### src/rtl/seq_det_sched.sv
// Round-robin scheduler sharing one serial 1101 detector among NREQ requesters.
// It grants one requester, shifts that requester's word out MSB-first and reports the hit count.
module seq_det_sched #(
    parameter int  NREQ    = 4,
    parameter int  WORD_W  = 8,
    parameter int  DET_LAT = 1,
    parameter int  CNT_W   = 4,
    localparam int ID_W    = (NREQ > 1) ? $clog2(NREQ) : 1
) (
    input  logic                   clk,
    input  logic                   res,
    input  logic [NREQ-1:0]        req,
    input  logic [NREQ*WORD_W-1:0] word_in,
    output logic [NREQ-1:0]        gnt,
    output logic                   det_clr,
    output logic                   det_d_in,
    output logic                   det_valid,
    input  logic                   det_hit,
    output logic                   res_valid,
    output logic [ID_W-1:0]        res_id,
    output logic [CNT_W-1:0]       res_count,
    input  logic                   res_ready,
    output logic                   busy
);
    localparam int MAX_CYC = (WORD_W > DET_LAT) ? WORD_W : DET_LAT;
    localparam int CYC_W   = $clog2(MAX_CYC + 1);

    typedef enum logic [2:0] {IDLE, CLEAR, SHIFT, DRAIN, REPORT} state_t;

    state_t            r_state;
    state_t            w_next;
    logic [ID_W-1:0]   r_ptr;
    logic [ID_W-1:0]   r_id;
    logic [ID_W-1:0]   w_gnt_idx;
    logic              w_any;
    logic [WORD_W-1:0] r_shift;
    logic [CYC_W-1:0]  r_cyc;
    logic [CNT_W-1:0]  r_count;

    // Search downward from pointer+NREQ so the requester nearest to pointer+1 is written last and wins.
    always_comb begin
        w_any     = 1'b0;
        w_gnt_idx = '0;
        for (int k = NREQ; k >= 1; k--) begin
            if (req[(int'(r_ptr) + k) % NREQ]) begin
                w_any     = 1'b1;
                w_gnt_idx = ID_W'((int'(r_ptr) + k) % NREQ);
            end
        end
    end

    // NOTE: every output of this block gets a default first, so no path can infer a latch.
    always_comb begin
        w_next = r_state;
        gnt    = '0;
        unique case (r_state)
            IDLE: begin
                if (w_any) begin
                    w_next = CLEAR;
                    gnt    = NREQ'(1) << w_gnt_idx;
                end
            end
            CLEAR:   w_next = SHIFT;
            SHIFT:   if (r_cyc == CYC_W'(WORD_W - 1)) w_next = DRAIN;
            DRAIN:   if (r_cyc == CYC_W'(DET_LAT - 1)) w_next = REPORT;
            REPORT:  if (res_ready) w_next = IDLE;
            default: w_next = IDLE;
        endcase
    end

    // Detector-side outputs come from registered state only, never from inputs.
    assign det_clr   = (r_state == CLEAR);
    assign det_valid = (r_state == SHIFT);
    assign det_d_in  = (r_state == SHIFT) && r_shift[WORD_W-1];
    assign res_valid = (r_state == REPORT);
    assign res_id    = r_id;
    assign res_count = r_count;
    assign busy      = (r_state != IDLE);

    // NOTE: sequential state uses non-blocking assignments so every register samples pre-edge values.
    always_ff @(posedge clk or negedge res) begin
        if (!res) begin
            r_state <= IDLE;
            r_ptr   <= ID_W'(NREQ - 1);
            r_id    <= '0;
            r_shift <= '0;
            r_cyc   <= '0;
            r_count <= '0;
        end else begin
            r_state <= w_next;
            case (r_state)
                IDLE: begin
                    if (w_any) begin
                        r_shift <= word_in[int'(w_gnt_idx)*WORD_W +: WORD_W];
                        r_id    <= w_gnt_idx;
                        r_ptr   <= w_gnt_idx;
                        r_count <= '0;
                        r_cyc   <= '0;
                    end
                end
                SHIFT: begin
                    r_shift <= r_shift << 1;
                    r_cyc   <= (r_cyc == CYC_W'(WORD_W - 1)) ? '0 : r_cyc + 1'b1;
                end
                DRAIN:   r_cyc <= r_cyc + 1'b1;
                default: ;
            endcase
            if ((r_state == SHIFT || r_state == DRAIN) && det_hit && (r_count != '1))
                r_count <= r_count + 1'b1;
        end
    end
endmodule

### config.mk
export PLATFORM = asap7
export DESIGN_NAME = seq_det_sched
export DESIGN_NICKNAME = d
export VERILOG_FILES = /design/src/rtl/seq_det_sched.sv
export SDC_FILE = /design/constraint.sdc
export NUM_CORES = 1
export LEC_CHECK = 0
export BUFFER_PORTS_ARGS = -buffer_cell BUFx2_ASAP7_75t_R
export CELL_PAD_IN_SITES_DETAIL_PLACEMENT = 0
export CELL_PAD_IN_SITES_GLOBAL_PLACEMENT = 1
export CORE_MARGIN = 1
export CORE_UTILIZATION = 40
export CORNER = BC
export DETAILED_ROUTE_END_ITERATION = 10
export GPL_TIMING_DRIVEN = 0
export PLACE_DENSITY = 0.91
export SYNTH_ARGS = -nofsm -noshare
export SYNTH_HDL_FRONTEND = slang
export SYNTH_SLANG_ARGS = --single-unit
### constraint.sdc
# times in ps, capacitances in fF
create_clock -name clk -period 310 [get_ports clk]
set_input_delay 93 -clock clk [delete_from_list [all_inputs] [get_ports clk]]
set_output_delay 93 -clock clk [all_outputs]
set_load 1 [all_outputs]
==> results.py, run 1 <==
metrics = {
    "yosys": {
        "synth_area_um2": 23.9,
        "syn_inst": 187,
        "synth_area_per_cell_um2": 0.128,
        "synthMostInstantiatedCell": "INVx1",
        "synth_top_cell_area_share": 0.364,
        "async_flop_share": 1.00,
        "yosysUniqueCellTypes": 34,
        "synth_common_cells": "34 x INVx1, 23 x DFFASRHQNx1, 20 x AO21x1",
        "postSynthRegisterBits": 23,
        "yosysWarnings": 1,
        "yosysSeqAreaShare": 0.364,
        "synth_area_leaders": "DFFASRHQNx1 36%, AO21x1 7.3%, INVx1 6.2%",
        "yosysTopAreaCell": "DFFASRHQNx1",
        "synth_flop_cell": "DFFASRHQNx1",
    },
    "run_status": {
        "status": "complete, no violations",
    },
    "power": {
        "ir_drop_mv": 4.65,
        "swShare": 0.402,
        "leakage_nw": 16.7,
        "p_clk_frac": 0.067,
        "comb_power_share": 0.646,
        "p_switching_w": 0.000323,
        "p_per_area_nw_per_um2": 25200,
        "p_seq_frac": 0.287,
        "internal-power_w": 0.000479,
    },
    "sta": {
        "finalWorstSetupSlack_ps": 4.11,
        "grt_setup_unrepaired": "false",
        "setup_viol": 0,
        "max_freq_mhz": 3270,
        "finalClockSkew_ps": 3.18,
        "hold_slack_ps": 39.5,
        "worst_pin_slew_ps": 80.7,
        "period_share": 0.987,
        "hold_viol_final": 0,
        "post-route-min-period_ps": 306,
        "slew_violations": 0,
        "relSlewSlack": 0.748,
    },
    "critical_path": {
        "rr_worst_depth": 8,
        "reg2reg_setup_slack_ps": 90,
        "worstSetupStartpointType": "input pin",
        "crit_fanout": 5,
        "cp-startpoint": "req[3]",
        "rr_endpoint": "r_shift[6]$_DFFE_PN0P_",
        "crit_required_ps": 217,
        "end_kind": "primary output",
        "crit_type": "input pin to primary output",
        "arrival_ps": 213,
        "rr_startpoint": "r_ptr[1]$_DFFE_PN1P_",
        "crit_path_end": "gnt[0]",
    },
    "route": {
        "m4WireLength_um": 41,
        "drc_errors": 0,
        "dr_wl_m3_um": 229,
        "wl_um": 510,
        "wl_m2_um": 191,
        "vias_per_cell": 6.08,
        "drt_iter0_drc": 36,
        "ant_nets": 0,
        "wire_per_inst_um": 1.54,
        "routed-via-count": 2014,
        "dr.pass1.iters": 3,
    },
    "clock_tree": {
        "htree_levels": 1,
        "numCtsBuffers": 3,
        "cts-root-buf": "BUFx2",
        "holdBufCountCts": 0,
        "cts_tree": "done",
        "insertion_delay_ps": 37,
        "cts_sinks": 23,
        "clockBufferDepth": 2,
        "path_clk_slew_ps": 32,
    },
    "global_routing": {
        "grt_overflow": 0,
        "grt_max_degree": 24,
        "grt_use_total": 0.0671,
        "grt_pass1_vias": 1936,
        "grt_pass1_wl_um": 833,
    },
    "placement": {
        "io_buffer_count": 54,
        "gp_congestion": 0.556,
        "dpl.hpwl_um": 412,
        "pre_cts_slack_ps": -24.0,
    },
    "floorplan": {
        "die_h_um": 9.73,
        "core_um2": 58.0,
        "rows": 28,
        "floorplan.initialDensity": 0.413,
        "die-area_um2": 94.7,
        "die_width_um": 9.73,
        "io-pin-count": 55,
    },
    "finish": {
        "antennaDiodeCount": 0,
        "syn2layout_area_growth_pct": 33.0,
        "layout-drive-gt1-share": 0.444,
        "fin_nets": 316,
    },
    "min_path": {
        "hp-class": "register to register",
    },
    "job": {
        "drv_cap": 0,
    },
}
==> power groups by stage <==
stage               logic (W)  registers [W]  clock network (W)
CTS                  0.000510       0.000230          0.0000545
global placement     0.000484       0.000233                  0
finish               0.000518       0.000230          0.0000535
floorplan            0.000409       0.000229                  0
detailed placement   0.000486       0.000234                  0
global route         0.000542       0.000234          0.0000570
==> layout make-up <==
class | instances | area [um^2]
Multi-Input combinational cell | 120 | 12.9
Sequential cell | 23 | 8.72
Clock buffer | 3 | 0.219
Timing Repair Buffer | 63 | 4.86
Clock inverter | 1 | 0.0875
Tap cell | 56 | 1.63
Buffer | 7 | 0.816
Inverter | 35 | 1.57
Tie cell | 23 | 1.01
Fill cell | 338 | 26.2
==> cells by family (layout without fill, tap and decap cells) <==
logic type                count (synthesis)  in the layout  synth area share
and+or+nand+nor                          62             62             0.251
AOI/OAI and AO/OA                        56             56             0.270
buffers and inverters                    43            109            0.0993
DFF                                      23             23             0.364
xor gates and xnor gates                  2              2            0.0134
other                                     1             23           0.00183
==> worst min path at each step <==
| stage | from | endpoint | slack, ps | depth (start not counted) |
|---|---|---|---|---|
| after global placement | res_id[0]$_DFFE_PN0P_ | res_id[0]$_DFFE_PN0P_ | 40 | 1 |
| after global routing | res_id[0]$_DFFE_PN0P_ | res_id[0]$_DFFE_PN0P_ | 42 | 1 |
| after CTS | res_id[0]$_DFFE_PN0P_ | res_id[0]$_DFFE_PN0P_ | 40 | 1 |
| after detailed placement | res_id[0]$_DFFE_PN0P_ | res_id[0]$_DFFE_PN0P_ | 40 | 1 |
| after floorplan | res_id[0]$_DFFE_PN0P_ | res_id[0]$_DFFE_PN0P_ | 38 | 1 |
| final | res_id[0]$_DFFE_PN0P_ | res_id[0]$_DFFE_PN0P_ | 40 | 1 |
==> state kept, by name, summed over array words and instances, names as in the netlist <==
register   flops
r_shift        8
r_cyc          4
res_id         2
r_ptr          2
res_count      4
r_state        3
==> layer usage <==
layer | GRT usage | vias to the layer above | share of wire
M4 | 0.0160 | 38 | 0.080
M1 | - | 791 | -
M5 | 0.0435 | 0 | 0.094
M3 | 0.124 | 142 | 0.45
M2 | 0.147 | 1043 | 0.37
M6 | 0 | 0 | 0
M7 | 0 | - | 0
==> through the flow <==
stage	util	power [W]	std cells	setup TNS, ps	area, um^2
floorplan	-	0.000637	209	0	24.9
global placement	0.525	0.000716	319	-49.1	30.5
detailed placement	0.525	0.000720	319	-48.9	30.5
CTS	0.544	0.000795	328	0	31.5
global route	0.549	0.000832	331	0	31.8
finish	0.549	0.000802	331	0	31.8
==> cells in the final DEF (no fill, tap or decap), types with 2 or more instances in the layout <==
cell type and count:
AOI21x1 3, AO22x1 2, AO221x1 2, OA211x2 3, NOR2x1 11, AO221x2 5, INVx1 33, AO32x1 2
BUFx6f 5, AND2x2 13, TIEHIx1 23, OR2x2 2, AO21x1 20, NAND2x1 5, BUFx3 8, OR3x1 9
OA21x2 9, AO222x2 4, AND4x1 3, AND3x1 10, AND2x4 3, DFFASRHQNx1 23, OAI21x1 5, BUFx2 58
BUFx4f 2
==> timing repair <==
item                                    CTS  global route
pin swaps                                 1             2
resized for setup                         5             2
setup buffers                             5             4
endpoints found under the setup margin    3             4
==> critical path: stages <==
cell and delay (ps):
BUFx2 15, OR2x2 18, OR3x2 24, AND2x4 17, AND2x4 16, INVx3 7, NOR2x1 6, BUFx2 15
Power figures use the tool's default switching activity.
==> run 2, diff against run 1 <==
--- a/config.mk
+++ b/config.mk
@@ -13,7 +13,7 @@
 export CORNER = BC
 export DETAILED_ROUTE_END_ITERATION = 10
 export GPL_TIMING_DRIVEN = 0
-export PLACE_DENSITY = 0.91
+export PLACE_DENSITY_LB_ADDON = 0.15
 export SYNTH_ARGS = -nofsm -noshare
 export SYNTH_HDL_FRONTEND = slang
 export SYNTH_SLANG_ARGS = --single-unit
==> run 2 against run 1 <==
Maximum frequency about the same; worst setup slack worse by 0.18 ps; critical path depth down 1; sequential share of layout area down 0.10 points; design area up 0.37%; utilization up 0.20 points; final cell count up 0.60%; flip-flop and latch count unchanged; critical endpoint is now gnt[2]; largest cell class unchanged.
==> results.py, run 2 (synthesis gave the netlist of run 1 again) <==
metrics = {
    "floorplan": {
        "die_width_um": 9.73,
        "die_h_um": 9.73,
        "rows": 28,
        "die-area_um2": 94.7,
        "io-pin-count": 55,
        "core_um2": 58.0,
        "floorplan.initialDensity": 0.413,
    },
    "power": {
        "swShare": 0.403,
        "power.total_w": 0.000810,
        "comb_power_share": 0.649,
        "p_seq_frac": 0.284,
        "p_clk_frac": 0.067,
        "p_per_area_nw_per_um2": 25400,
        "internal-power_w": 0.000484,
        "p_switching_w": 0.000326,
        "leakage_nw": 16.7,
        "ir_drop_mv": 4.47,
    },
    "placement": {
        "dpl.hpwl_um": 414,
        "dp.cells": 319,
        "io_buffer_count": 54,
        "gp_congestion": 0.524,
        "pre_cts_slack_ps": -25.2,
    },
    "critical_path": {
        "path_delay_family": "buffers and inverters",
        "crit_buf_inv": 3,
        "arrival_ps": 213,
        "crit_required_ps": 217,
        "cp_slowest_cell": "AO221x2",
        "path_cells": "BUFx2 > AND2x2 > AO21x1 > AO221x2 > BUFx6f > NOR3x2 > BUFx2",
        "reg2reg_setup_slack_ps": 86,
        "worstSetupStartpointType": "input pin",
        "end_kind": "primary output",
        "crit_type": "input pin to primary output",
        "crit_fanout": 4,
        "crit_top_cell": "BUFx2",
        "cpPeakStageDelay_ps": 30,
    },
    "global_routing": {
        "grt_use_total": 0.0719,
        "grt_max_degree": 24,
        "grt_overflow": 0,
        "grt_pass1_vias": 1984,
        "grt_pass1_wl_um": 897,
    },
    "finish": {
        "syn2layout_area_growth_pct": 33.5,
        "layout.cells.non_filler": 333,
        "antennaDiodeCount": 0,
        "regMostFlops": "r_shift",
        "final_common_cell": "BUFx2",
        "fillers": 356,
        "layout-drive-gt1-share": 0.451,
        "largest_reg_flops": 8,
        "fin_nets": 318,
        "final_cell_mix": "58 x BUFx2, 33 x INVx1, 23 x DFFASRHQNx1, 23 x TIEHIx1, 20 x AO21x1",
    },
    "sta": {
        "worst_pin_slew_ps": 82.2,
        "slew_violations": 0,
        "grt_setup_unrepaired": "false",
        "period_share": 0.987,
        "hold_viol_final": 0,
        "post-route-min-period_ps": 306,
        "max_freq_mhz": 3270,
        "setup_viol": 0,
        "setup_tns_ps": 0,
        "relSlewSlack": 0.743,
        "finalWorstSetupSlack_ps": 3.94,
        "finalClockSkew_ps": 2.89,
        "hold_slack_ps": 41.8,
    },
    "route": {
        "wl_um": 537,
        "ant_nets": 0,
        "wire_per_inst_um": 1.61,
        "routed-via-count": 2017,
        "vias_per_cell": 6.06,
        "drt_iter0_drc": 40,
        "drc_errors": 0,
        "dr.pass1.iters": 3,
    },
    "clock_tree": {
        "numCtsBuffers": 3,
        "cts_sinks": 23,
        "htree_levels": 1,
        "holdBufCountCts": 0,
        "clockBufferDepth": 2,
        "path_clk_slew_ps": 32,
        "insertion_delay_ps": 37,
        "cts-root-buf": "BUFx2",
        "cts_tree": "done",
    },
    "min_path": {
        "hp-class": "register to register",
    },
    "run_status": {
        "status": "complete, no violations",
    },
    "job": {
        "drv_cap": 0,
    },
}
## run 2: final timing paths
path,from,endpoint,cells after the start
worst min-delay path,res_id[0]$_DFFE_PN0P_,res_id[0]$_DFFE_PN0P_,1
max in group asynchronous,res,r_ptr[1]$_DFFE_PN1P_,1
worst max register to register,r_ptr[1]$_DFFE_PN1P_,r_shift[2]$_DFFE_PN0P_,8
min in group asynchronous,res,res_count[2]$_DFFE_PN0P_,1
worst max-delay path,req[1],gnt[2],7
worst min register to register,res_id[0]$_DFFE_PN0P_,res_id[0]$_DFFE_PN0P_,1
## run 2: routing by layer
layer | vias up | routed length [um] | global-route usage
M2 | 1076 | 217 | 0.162
M6 | 0 | 0 | 0
M3 | 108 | 242 | 0.134
M1 | 795 | - | -
M7 | - | 0 | 0
M4 | 38 | 43 | 0.0224
M5 | 0 | 34 | 0.0334
## run 2: metrics by stage
step / util / area [um^2]
after floorplan: - / 24.9
after global placement: 0.525 / 30.5
after CTS: 0.541 / 31.4
after global routing: 0.551 / 31.9
final: 0.551 / 31.9
after detailed placement: 0.525 / 30.5
## run 2: repair_timing
action,4_1_cts,5_1_grt
endpoints found under the setup margin,3,4
pin swaps,2,4
gates resized for setup,5,2
setup buffers,4,7
cloned,0,0
## run 2: layout make-up
cell class	count	area, um^2	area share
inverter	35	1.56	0.0489
sequential	23	8.72	0.273
clock inverter	1	0.0875	0.00274
tap	56	1.63	0.0511
tie	23	1.01	0.0315
clock buffer	3	0.219	0.00685
buffer	7	0.816	0.0256
timing repair buffer	65	4.97	0.156
multi-input combinational	120	12.9	0.405
## run 2: power groups by stage
stage                     registers [W]  logic (W)  clock network (W)
after floorplan                0.000229   0.000409                  0
after global placement         0.000233   0.000487                  0
after detailed placement       0.000234   0.000488                  0
after CTS                      0.000230   0.000509          0.0000558
after global routing           0.000234   0.000551          0.0000595
final                          0.000230   0.000526          0.0000547
==> run 3, diff against run 2 <==
--- a/config.mk
+++ b/config.mk
@@ -8,9 +8,11 @@
 export BUFFER_PORTS_ARGS = -buffer_cell BUFx2_ASAP7_75t_R
 export CELL_PAD_IN_SITES_DETAIL_PLACEMENT = 0
 export CELL_PAD_IN_SITES_GLOBAL_PLACEMENT = 1
+export CORE_ASPECT_RATIO = 2
 export CORE_MARGIN = 1
 export CORE_UTILIZATION = 40
 export CORNER = BC
+export CTS_CLUSTER_SIZE = 10
 export DETAILED_ROUTE_END_ITERATION = 10
 export GPL_TIMING_DRIVEN = 0
 export PLACE_DENSITY_LB_ADDON = 0.15
==> run 3 against run 2 <==
Combinational power down 2%; global-route usage fell by 0.54 points; via count decreased by 2.3%; clock skew shrank 0.83 ps; utilization is 0.79 points higher; critical path depth is the same; critical endpoint is now gnt[1]; largest cell class unchanged; sequential share of layout area down 0.55 points; worst setup slack got worse by 1.8 ps; die area is 2.0% higher.
==> results.py, run 3 (synthesis gave the netlist of run 1 again) <==
metrics = {
    "finish": {
        "final_common_cell": "BUFx2",
        "regMostFlops": "r_shift",
        "largest_reg_flops": 8,
        "final_cell_mix": "55 x BUFx2, 33 x INVx1, 23 x DFFASRHQNx1, 23 x TIEHIx1, 20 x AO21x1",
        "fin_nets": 315,
        "layout-drive-gt1-share": 0.442,
        "final_area_um2": 32.6,
        "syn2layout_area_growth_pct": 36.2,
        "antennaDiodeCount": 0,
    },
    "global_routing": {
        "grt_use_total": 0.0665,
        "grt_overflow": 0,
        "use_m3": 0.139,
        "grtUsagem4": 0.0213,
        "grt_pass1_vias": 1907,
        "grt_max_degree": 24,
        "top_usage_layer": "M3",
        "m2_usage": 0.132,
        "grt_pass1_wl_um": 836,
    },
    "route": {
        "dr_wl_m3_um": 268,
        "ant_nets": 0,
        "dr.pass1.iters": 2,
        "wire_per_inst_um": 1.49,
        "wl_m2_um": 186,
        "drc_errors": 0,
        "drt_iter0_drc": 45,
        "m4WireLength_um": 41,
        "routed-via-count": 1971,
        "wl_um": 529,
        "vias_per_cell": 5.57,
    },
    "sta": {
        "period_share": 0.993,
        "max_freq_mhz": 3250,
        "post-route-min-period_ps": 308,
        "finalClockSkew_ps": 2.06,
        "hold_slack_ps": 39.5,
        "grt_setup_unrepaired": "true",
        "setup_viol": 0,
        "hold_viol_final": 0,
        "slew_violations": 0,
        "worst_pin_slew_ps": 80.7,
        "relSlewSlack": 0.748,
    },
    "critical_path": {
        "cp-startpoint": "req[1]",
        "crit_type": "input pin to primary output",
        "crit_required_ps": 217,
        "rr_startpoint": "r_ptr[0]$_DFFE_PN1P_",
        "arrival_ps": 215,
        "worstSetupStartpointType": "input pin",
        "end_kind": "primary output",
        "crit_fanout": 10,
    },
    "power": {
        "p_per_area_nw_per_um2": 25300,
        "leakage_nw": 16.7,
        "ir_drop_mv": 9.35,
    },
    "floorplan": {
        "die_h_um": 12.9,
        "rows": 40,
        "core_um2": 58.3,
        "io-pin-count": 55,
        "die-area_um2": 96.6,
        "floorplan.initialDensity": 0.410,
        "die_width_um": 7.47,
    },
    "clock_tree": {
        "path_clk_slew_ps": 19,
        "htree_levels": 1,
        "numCtsBuffers": 3,
        "cts_tree": "done",
        "holdBufCountCts": 0,
        "clockBufferDepth": 2,
        "insertion_delay_ps": 40,
        "cts_sinks": 23,
        "cts-root-buf": "BUFx4",
    },
    "job": {
        "drv_cap": 0,
    },
    "min_path": {
        "hp-class": "register to register",
        "hold_start": "res_id[0]$_DFFE_PN0P_",
    },
    "run_status": {
        "status": "complete, no violations",
    },
    "placement": {
        "io_buffer_count": 54,
        "gp_congestion": 0.484,
        "placed_area_um2": 31.2,
        "dpl.hpwl_um": 420,
    },
}
run 3: cell count changes in the layout (fill, tap and decap cells not counted):
cell	change
BUFx12	+1
BUFx4	+3
BUFx3	-3
AND3x2	-1
AND3x1	+1
INVx4	-1
BUFx2	-3
run 3: worst max-delay path: stages:
cell and delay (ps):
BUFx2 15, AND2x2 15, AO21x1 15, AO221x2 30, BUFx6f 19, AND3x1 12
BUFx2 13
run 3: where the power goes:
part           switching [W]  internal [W]
Sequential         0.0000447      0.000185
Clock              0.0000362     0.0000450
Combinational       0.000239      0.000275
Total               0.000320      0.000505
run 3: layout make-up:
type	count	area, um^2
buffer	8	0.904
clock buffer	4	0.539
fill	357	25.7
inverter	35	1.56
multi-input combinational	120	12.9
sequential	23	8.72
tap	80	2.33
tie	23	1.01
timing repair buffer	61	4.62
run 3: layer usage:
metal	vias to the layer above	share of wire
M7	-	0
M6	0	0
M5	0	0.060
M4	42	0.078
M3	107	0.51
M2	1033	0.35
M1	789	-
run 3: through the flow:
step	cells	TNS [ps]	setup slack (ps)	utilization	total power (W)
CTS	351	0	0.432	0.553	0.000821
detailed placement	343	-45.3	-22.1	0.534	0.000722
finish	354	0	2.10	0.559	0.000825
global placement	343	-45.0	-22.3	0.534	0.000717
floorplan	209	0	16.7	-	0.000637
global route	354	-1.21	-1.21	0.559	0.000859
run 3: worst paths after layout:
check,cells past startpoint,slack [ps],end
min reg2reg,1,39,res_id[0]$_DFFE_PN0P_
max,7,2,gnt[1]
max reg2reg,8,85,r_shift[6]$_DFFE_PN0P_
min in group asynchronous,1,62,r_shift[5]$_DFFE_PN0P_
max in group asynchronous,1,210,r_ptr[0]$_DFFE_PN1P_
min,1,39,res_id[0]$_DFFE_PN0P_
run 3: timing repair:
| item | 4_1_cts | 5_1_grt |
|---|---|---|
| setup buffers | 4 | 3 |
| pin swaps | 1 | 1 |
| gates cloned | 0 | 0 |
| setup endpoints to repair | 3 | 4 |
| resized for setup | 4 | 3 |
